**config.mk**
```make
export PLATFORM = ihp-sg13g2
export DESIGN_NAME = bus_cycle_sequencer
export DESIGN_NICKNAME = d
export VERILOG_FILES = /design/src/rtl/bus_pkg.sv /design/src/rtl/bus_cycle_sequencer.sv
export SDC_FILE = /design/constraint.sdc
export NUM_CORES = 1
export LEC_CHECK = 0
export BUFFER_PORTS_ARGS = -buffer_cell sg13g2_buf_2
export CORE_MARGIN = 20
export CORE_UTILIZATION = 50
export CTS_BUF_LIST = sg13g2_buf_8 sg13g2_buf_16
export DETAILED_ROUTE_END_ITERATION = 16
export GPL_TIMING_DRIVEN = 0
export PLACE_DENSITY = 0.92
export SYNTH_ARGS = -nofsm -noshare
export SYNTH_HDL_FRONTEND = slang
export SYNTH_SLANG_ARGS = --single-unit
```
**constraint.sdc**
```tcl
create_clock -name clk -period 3.25 [get_ports clk]
set_clock_uncertainty 0.15 [all_clocks]
set_input_delay 0.65 -clock clk [delete_from_list [all_inputs] [get_ports clk]]
set_output_delay 0.65 -clock clk [all_outputs]
set_load 0.01 [all_outputs]
```
**src/rtl/bus_pkg.sv**
```systemverilog
// Shared types and widths for the CPU-side bus cycle sequencer.
// Imported by bus_cycle_sequencer; also visible to the parent beside Bus_Conductor.
package bus_pkg;

  localparam int BUS_W = 8;
  localparam int CNT_W = 4;

  typedef enum logic [1:0] {
    IDLE,
    ADDR,
    DATA,
    ACK
  } bus_state_t;

endpackage

```
**src/rtl/bus_cycle_sequencer.sv**
```systemverilog
// Sequences single CPU reads/writes as ALE address phase, timed data phase, ack.
// BUS_READY_EN adds a ready input that stretches the data phase once the wait count expires.
module bus_cycle_sequencer
  import bus_pkg::*;
#(
  parameter int WAIT_CYCLES = 1
) (
  input  logic             clk,
  input  logic             rst_n,
  input  logic             req,
  input  logic             we,
  input  logic [BUS_W-1:0] addr,
  input  logic [BUS_W-1:0] wdata,
  output logic             ack,
  output logic [BUS_W-1:0] rdata,
  output logic             busy,
  output logic             ALE,
  output logic             adbd,
  output logic [BUS_W-1:0] addr_bus,
  output logic [BUS_W-1:0] Data_Bus_Out,
  input  logic [BUS_W-1:0] Data_Bus_In,
  output logic             rd_n,
`ifdef BUS_READY_EN
  output logic             wr_n,
  input  logic             ready
`else
  output logic             wr_n
`endif
);

  bus_state_t       state;
  logic             we_q;
  logic [CNT_W-1:0] cnt;
  logic             rdy;

`ifdef BUS_READY_EN
  assign rdy = ready;
`else
  assign rdy = 1'b1;
`endif

  // Outputs are registered alongside the state so they match its decode.
  always_ff @(posedge clk or negedge rst_n) begin
    if (!rst_n) begin
      state        <= IDLE;
      we_q         <= 1'b0;
      cnt          <= '0;
      ALE          <= 1'b0;
      adbd         <= 1'b0;
      rd_n         <= 1'b1;
      wr_n         <= 1'b1;
      ack          <= 1'b0;
      busy         <= 1'b0;
      addr_bus     <= '0;
      Data_Bus_Out <= '0;
      rdata        <= '0;
    end else begin
      ALE  <= 1'b0;
      adbd <= 1'b0;
      rd_n <= 1'b1;
      wr_n <= 1'b1;
      ack  <= 1'b0;
      unique case (state)
        IDLE: begin
          if (req) begin
            state        <= ADDR;
            addr_bus     <= addr;
            Data_Bus_Out <= wdata;
            we_q         <= we;
            cnt          <= CNT_W'(WAIT_CYCLES);
            ALE          <= 1'b1;
            busy         <= 1'b1;
          end
        end
        ADDR: begin
          state <= DATA;
          adbd  <= we_q;
          wr_n  <= ~we_q;
          rd_n  <= we_q;
        end
        DATA: begin
          if (cnt != '0) begin
            cnt  <= cnt - 1'b1;
            adbd <= we_q;
            wr_n <= ~we_q;
            rd_n <= we_q;
          end else if (rdy) begin
            state <= ACK;
            ack   <= 1'b1;
            if (!we_q) rdata <= Data_Bus_In;
          end else begin
            adbd <= we_q;
            wr_n <= ~we_q;
            rd_n <= we_q;
          end
        end
        ACK: begin
          state <= IDLE;
          busy  <= 1'b0;
        end
        default: begin
          state <= IDLE;
          busy  <= 1'b0;
        end
      endcase
    end
  end

endmodule
```
# --- Word-level counts from Yosys, hierarchy flattened ---
# Index checks and enable logic that the tools add are counted.
# W data, S select, Z words.
classes:
  n_mux: 18
  add_sub_neg: 1
  n_reduce_logical: 9
  n_eq_ne: 6
  bitwise: 2
op_table:
  columns: ["operator", "n"]
  rows:
  - ["$mux W1", 8]
  - ["$mux W4", 2]
  - ["$pmux W1 S2", 4]
  - ["$pmux W2 S4", 1]
  - ["$pmux W4 S2", 1]
  - ["$ne A2 B2 Y1 const B", 3]
  - ["$reduce_and A2 Y1", 3]
  - ["$reduce_and A3 Y1", 2]
  - ["$eq A2 B2 Y1 const B", 2]
  - ["$mux W2", 2]
  - ["$reduce_bool A2 Y1", 2]
  - ["$reduce_bool A4 Y1", 1]
  - ["$sub A4 B1 Y4 const B", 1]
  - ["$eq A2 B1 Y1 const B", 1]
  - ["$logic_not A2 Y1", 1]
  - ["$not A1 Y1", 2]
word_totals:
  ff_bits: 37
  input_bits: 28
  word_cells: 48
  output_inout_bits: 30

# --- Depth between registers and ports, before layout ---
# Gate-level depths: netlist (run 1).
depth:
  ltp_word: 3
  mapped_depth: 5
  mapped_depth_nobuf: 3

# --- Least setup slack after synthesis (run 1) ---
# OpenSTA, ideal clock, no wires.
synth_path:
  path_kind: "input to register"
  from: "input req"
  to: "register Data_Bus_Out[0]"
  slack_ns: 1.711
  path_buffers: 2
  arrival_ns: 1.267
  required_time_ns: 2.978
  setup_time_ns: 0.122
  stages: 5
  cell_sequence: "nor2b_1 > and2_1 > buf_4 > buf_8 > mux2_1"
synth_via:
  elab_chain_len: 1
synth_rtl:
  columns: ["element", "line_no", "text"]
  rows:
  - ["from (decl)", "bus_cycle_sequencer.sv:10", "input logic req,"]
  - ["$reduce_and A2 Y1 (no source line)", null, null]
  - ["to (signal assigned)", "bus_cycle_sequencer.sv:68", "Data_Bus_Out <= wdata;"]
  - ["to (decl)", "bus_cycle_sequencer.sv:20", "output logic [BUS_W-1:0] Data_Bus_Out,"]
# Every way passes these cells.
# A chain may end at the register's enable or synchronous reset.

# --- Worst setup path in the final report (run 1) ---
layout_path:
  from: "input req"
  to: "register Data_Bus_Out[2]"
# Same word-level chain as after synthesis.

==> flow_metrics.py, run 1 <==
metrics = {
    "routing": {
        "routed_via_density": 5.70,
        "metal3_length_um": 2510,
        "drc": 0,
        "drtIter0Drc": 28,
        "top_layer": "Metal4",
        "metal2_length_um": 2430,
        "wl_um": 4990,
        "wire_per_inst_um": 27.6,
        "dr.pass1.iters": 4,
        "num_vias": 1032,
        "ant_nets": 0,
        "dr_wl_metal4_um": 53,
    },
    "final_layout": {
        "final_cell_mix": "buf_2 (57), dfrbpq_1 (37), mux2_1 (25)",
        "drive_gt1_share_pct": 39.2,
        "seqCellArea_um2": 1810,
        "multiInputGateArea_um2": 787,
        "final_common_cell": "buf_2",
        "nFillCells": 209,
        "final_core_utilization_pct": 70.5,
        "synthToLayoutAreaGrowth_pct": 30.1,
        "fin_nets": 208,
        "num_antenna_cells": 0,
    },
    "sta": {
        "fin_crit_sh_pct": 60.7,
        "setup_ws_ps": 1280,
        "setup_viol": 0,
        "finalCriticalPeriod_ps": 1970,
        "rsz0062_at_grt": "no",
        "tns_ps": 0,
        "slew_headroom_pct": 85.3,
        "drv_fanout": 0,
        "drv_slew": 0,
        "clock.fmax_mhz": 507,
        "hold_violations": 0,
        "worst_pin_slew_ps": 369,
    },
    "critical_path": {
        "cpMostUsedCell": "buf_1",
        "path_cells": "buf_2, nor2b_1, and2_1, buf_4, buf_1, buf_8, buf_1, mux2_1",
        "arrival_ps": 1870,
        "worst-path-buf-inv": 5,
        "crit_required_ps": 3150,
        "crit_path_end_kind": "flip-flop",
        "setup.worst_path.class": "in -> reg",
        "cp_max_fo": 8,
        "critPathMaxStageDelay_ps": 220,
        "slowest_stage": "buf_1",
        "start_kind": "input pin",
        "critPathTopFamily": "buffers and inverters",
    },
    "synth": {
        "syn_avg_cell_area_um2": 25.7,
        "syn-num-nets": 132,
        "synth.cell_area_um2": 2670,
        "synth_top_area_cell": "dfrbpq_1",
        "synth.distinct_cells": 21,
        "syn_inst": 104,
        "synth_top_area_share_pct": 67.9,
        "yosys_warnings": 1,
        "synth_seq_area_share_pct": 67.9,
        "synth_area_leaders": "dfrbpq_1 (68%), mux2_1 (17%), o21ai_1 (2.4%), nor3_1 (1.4%), inv_1 (1.2%)",
        "synth-seq-cells": 37,
    },
    "clock_tree": {
        "path_clk_slew_ps": 30,
        "clockRootBuffer": "buf_8",
        "htreeDepth": 3,
        "postCtsSetupBuffers": 0,
        "clk_latency_ps": 160,
        "cts_resized": 0,
        "tritoncts": "done",
        "numCtsBuffers": 9,
        "cts_sinks": 37,
        "cts_buffer_depth": 2,
        "postCtsHoldBufs": 0,
    },
    "die": {
        "fp-row-count": 18,
        "die_y_um": 113,
        "die_w_um": 113,
        "core_um2": 4930,
        "taps": 0,
        "dieArea_um2": 12800,
        "pin_count": 58,
        "start_util_pct": 54.2,
    },
    "global_route": {
        "grt.overflow.total": 0,
        "track_usage_pct": 5.74,
        "grt_pass1_wl_um": 7520,
        "first_global_vias": 1105,
        "grt_max_degree": 9,
        "antenna_found_initial": 0,
    },
    "power_and_ir_drop": {
        "p_switching_mw": 0.368,
        "power.share.clock_pct": 18.6,
        "power_frac_seq_pct": 56.4,
        "internal_power_mw": 1.34,
        "p_leak_nw": 121,
        "irDropWorstVdd_mv": 3.15,
        "switching_share_pct": 21.5,
        "p_comb_share_pct": 25.0,
        "p_per_area_nw_per_um2": 493,
    },
    "outcome": {
        "status": "finished clean",
    },
    "flow_run": {
        "maxCapViolCount": 0,
    },
    "place": {
        "port_buffers": 57,
        "detailedPlace.worstSlack_ps": 1090,
        "globalplace.congestion": 0.566,
        "dp_hpwl_um": 4130,
    },
    "hold_path": {
        "hold_class": "reg -> reg",
    },
}
power by group through the flow:
| stage | Sequential, mW | Clock, mW | Combinational, mW |
|---|---|---|---|
| finish | 0.966 | 0.319 | 0.428 |
| global route | 0.983 | 0.342 | 0.462 |
| CTS | 0.968 | 0.324 | 0.436 |
| detailed placement | 0.968 | 0 | 0.439 |
| global placement | 0.963 | 0 | 0.418 |
| floorplan | 0.989 | 0 | 0.212 |
metrics by stage:
stage	hold slack, ps	instance area [µm²]	power, mW	instances
after global placement	142	3190	1.38	161
final	162	3470	1.71	181
after CTS	164	3470	1.73	181
after detailed placement	155	3250	1.41	169
after global routing	172	3470	1.79	181
after floorplan	120	2670	1.20	104
sequential cells by signal, summed over array words and instances, names as in the netlist:
name / flops
Data_Bus_Out: 8
addr_bus: 8
rdata: 8
cnt: 4
state: 2
ALE: 1
ack: 1
adbd: 1
busy: 1
rd_n: 1
we_q: 1
wr_n: 1
per-layer routing:
metal | track usage [%] | up-vias
Metal1 | - | 548
Metal3 | 9.79 | 12
Metal4 | 0 | 0
Metal2 | 13.7 | 472
Metal5 | 0 | -
final timing paths:
| path | from | to | slack (ps) | cells after the start |
|---|---|---|---|---|
| worst min register to register | we_q$_DFFE_PN0P_ | rd_n$_DFF_PN1_ | 160 | 1 |
| worst max register to register | state[1]$_DFFE_PN0P_ | Data_Bus_Out[2]$_DFFE_PN0P_ | 1600 | 7 |
| min in group asynchronous | rst_n | rdata[6]$_DFFE_PN0P_ | 650 | 2 |
| worst min-delay path | we_q$_DFFE_PN0P_ | rd_n$_DFF_PN1_ | 160 | 1 |
| max in group asynchronous | rst_n | busy$_DFFE_PN0P_ | 2010 | 3 |
| worst max-delay path | req | Data_Bus_Out[2]$_DFFE_PN0P_ | 1280 | 8 |
area by class of cell:
type                            instances  area share (%)
Clock buffer                            9            6.11
Timing Repair Buffer                   65            16.6
Inverter                                6           0.940
Buffer                                  2            1.10
Multi-Input combinational cell         59            22.7
Sequential cell                        37            52.2
Clock inverter                          3           0.470
kinds of logic after synthesis:
group | after synthesis | share of synthesized area, %
compound gates | 10 | 3.73
buf+inv | 8 | 2.65
flops | 37 | 67.9
mux | 25 | 17.0
simple gates | 24 | 8.76
synthesized netlist by cell type:
master and instances:
nor2b_1 3, inv_1 6, buf_4 1, a221oi_1 1, nand3_1 2, nand2b_1 2, dfrbpq_1 37, nor2_1 2
or2_1 2, o21ai_1 7, nand2b_2 1, nand2_1 1, nor3_2 1, nor4_1 1, or4_1 1, buf_8 1
mux2_1 25, and2_1 3, a22oi_1 2, or2_2 1, nor3_1 4
Note: power is estimated with default switching activity, not from simulation.
==> run 2: changes to the inputs <==
--- a/config.mk
+++ b/config.mk
@@ -7,11 +7,11 @@
 export LEC_CHECK = 0
 export BUFFER_PORTS_ARGS = -buffer_cell sg13g2_buf_2
 export CORE_MARGIN = 20
-export CORE_UTILIZATION = 50
+export CORE_UTILIZATION = 44
 export CTS_BUF_LIST = sg13g2_buf_8 sg13g2_buf_16
 export DETAILED_ROUTE_END_ITERATION = 16
 export GPL_TIMING_DRIVEN = 0
-export PLACE_DENSITY = 0.92
+export PLACE_DENSITY = 0.86
 export SYNTH_ARGS = -nofsm -noshare
 export SYNTH_HDL_FRONTEND = slang
 export SYNTH_SLANG_ARGS = --single-unit
==> constraint.sdc (replaced) <==
create_clock -name clk -period 1.6 [get_ports clk]
set_clock_uncertainty 0.15 [all_clocks]
set_input_delay 0.32 -clock clk [delete_from_list [all_inputs] [get_ports clk]]
set_output_delay 0.32 -clock clk [all_outputs]
set_load 0.01 [all_outputs]
==> run 2 against run 1 <==
Effect of this change:
- global-route usage shrank 0.48 points
- flip-flop and latch count unchanged
- cell count did not move
- total power is 100% higher
- clock-buffer cell count did not move
- cell area increased by 0.16%
- critical endpoint unchanged
==> flow_metrics.py, run 2 (synthesis results as in run 1) <==
metrics = {
    "outcome": {
        "status": "finished clean",
    },
    "power_and_ir_drop": {
        "power.share.clock_pct": 18.8,
        "p_total_mw": 3.49,
        "power_frac_seq_pct": 56.3,
        "internal_power_mw": 2.73,
        "switching_share_pct": 21.7,
        "p_per_area_nw_per_um2": 1000,
        "p_leak_nw": 157,
        "p_comb_share_pct": 24.9,
        "p_switching_mw": 0.760,
        "irDropWorstVdd_mv": 8.49,
    },
    "sta": {
        "rsz0062_at_grt": "no",
        "finalCriticalPeriod_ps": 1460,
        "setup_viol": 0,
        "slew_headroom_pct": 85.5,
        "fin_crit_sh_pct": 91.2,
        "drv_fanout": 0,
        "hold_violations": 0,
        "drv_slew": 0,
        "worst_pin_slew_ps": 364,
        "clock.fmax_mhz": 685,
    },
    "routing": {
        "drtIter0Drc": 58,
        "dr.pass1.iters": 4,
        "num_vias": 1020,
        "drc": 0,
        "wire_per_inst_um": 28.5,
        "routed_via_density": 5.64,
        "ant_nets": 0,
        "wl_um": 5160,
    },
    "global_route": {
        "grt_most_used_layer": "Metal2",
        "grt_max_degree": 9,
        "metal3_usage_pct": 8.73,
        "first_global_vias": 1108,
        "grtUsagemetal4_pct": 0,
        "track_usage_pct": 5.26,
        "grt_pass1_wl_um": 7830,
        "use_metal2_pct": 12.8,
        "grt.overflow.total": 0,
        "antenna_found_initial": 0,
    },
    "critical_path": {
        "arrival_ps": 1360,
        "setup.worst_path.class": "reg -> reg",
        "path_cells": "nor2b_2, and2_1, buf_4, buf_2, buf_8, buf_1, mux2_1",
        "critPathTopFamily": "buffers and inverters",
        "crit_path_end_kind": "flip-flop",
        "crit_start": "state[1]$_DFFE_PN0P_",
        "critPathMaxStageDelay_ps": 240,
        "crit_required_ps": 1500,
        "slowest_stage": "dfrbpq_1",
        "worst-path-buf-inv": 4,
        "cp_max_fo": 8,
        "r2r_start": "state[1]$_DFFE_PN0P_",
        "start_kind": "flip-flop",
    },
    "clock_tree": {
        "clockRootBuffer": "buf_8",
        "clk_latency_ps": 170,
        "tritoncts": "done",
        "numCtsBuffers": 9,
        "htreeDepth": 3,
        "cts_sinks": 37,
        "cts_buffer_depth": 2,
        "postCtsHoldBufs": 0,
        "path_clk_slew_ps": 30,
    },
    "final_layout": {
        "nFillCells": 263,
        "reg.largest.list": "Data_Bus_Out (8), addr_bus (8), rdata (8)",
        "final_cell_mix": "buf_2 (58), dfrbpq_1 (37), mux2_1 (25)",
        "synthToLayoutAreaGrowth_pct": 30.3,
        "num_antenna_cells": 0,
        "fin_nets": 208,
        "stdcell_area_um2": 3480,
        "drive_gt1_share_pct": 40.3,
        "final_common_cell": "buf_2",
    },
    "place": {
        "port_buffers": 57,
        "globalplace.congestion": 0.563,
        "dp_hpwl_um": 4130,
        "placed_area_um2": 3250,
    },
    "die": {
        "die_w_um": 118,
        "taps": 0,
        "core_um2": 5550,
        "start_util_pct": 48.1,
        "fp-row-count": 19,
        "dieArea_um2": 13900,
        "die_y_um": 118,
        "pin_count": 58,
    },
    "hold_path": {
        "hold_class": "reg -> reg",
        "hp-start": "we_q$_DFFE_PN0P_",
    },
    "flow_run": {
        "maxCapViolCount": 0,
    },
}
==> run 2: final timing paths <==
kind | cells after the start | endpoint | slack [ps]
worst max register to register | 7 | Data_Bus_Out[2]$_DFFE_PN0P_ | 140
max in group asynchronous | 3 | Data_Bus_Out[5]$_DFFE_PN0P_ | 620
worst min register to register | 1 | rd_n$_DFF_PN1_ | 160
worst max-delay path | 7 | Data_Bus_Out[2]$_DFFE_PN0P_ | 140
worst min-delay path | 1 | rd_n$_DFF_PN1_ | 160
min in group asynchronous | 2 | we_q$_DFFE_PN0P_ | 350
==> run 2: power groups by stage <==
stage	clock [mW]	combinational, mW	sequential [mW]
finish	0.656	0.869	1.97
global route	0.707	0.944	2.00
CTS	0.670	0.887	1.97
detailed placement	0	0.890	1.97
global placement	0	0.851	1.96
floorplan	0	0.431	2.01
==> run 2: area by class of cell <==
cell class	count	area, µm²	share of cell area (%)
clock inverter	3	16.3	0.469
buffer	2	38.1	1.09
sequential	37	1810	52.1
multi-input combinational	59	791	22.7
timing repair buffer	65	577	16.6
inverter	6	32.7	0.938
clock buffer	9	212	6.10
==> run 2: timing repair <==
item / CTS / global route
resized for setup: 1 / 1
endpoints found under the setup margin: 7 / 7
setup buffers: 0 / 0
==> run 2: metal layers <==
layer	wire length, µm	vias up
Metal2	2590	466
Metal4	49	0
Metal5	0	-
Metal3	2510	10
Metal1	-	544
==> run 2: through the flow <==
stage | hold WS [ps] | instances | setup TNS (ps) | util [%] | setup WS [ps]
2_1_floorplan | 120 | 104 | 0 | - | 391
3_3_place_gp | 143 | 161 | 0 | 57.4 | 257
3_5_place_dp | 152 | 169 | -1410 | 58.5 | -203
4_1_cts | 162 | 181 | 0 | 62.6 | 71.1
5_1_grt | 173 | 181 | 0 | 62.7 | 69.8
6_report | 156 | 181 | 0 | 62.7 | 141
==> run 2: worst reg2reg max path, stage delays in order (launching register included) <==
cell	delay (ps)
dfrbpq_1	240
nor2b_2	100
and2_1	110
buf_4	90
buf_2	150
buf_8	110
buf_1	180
mux2_1	210
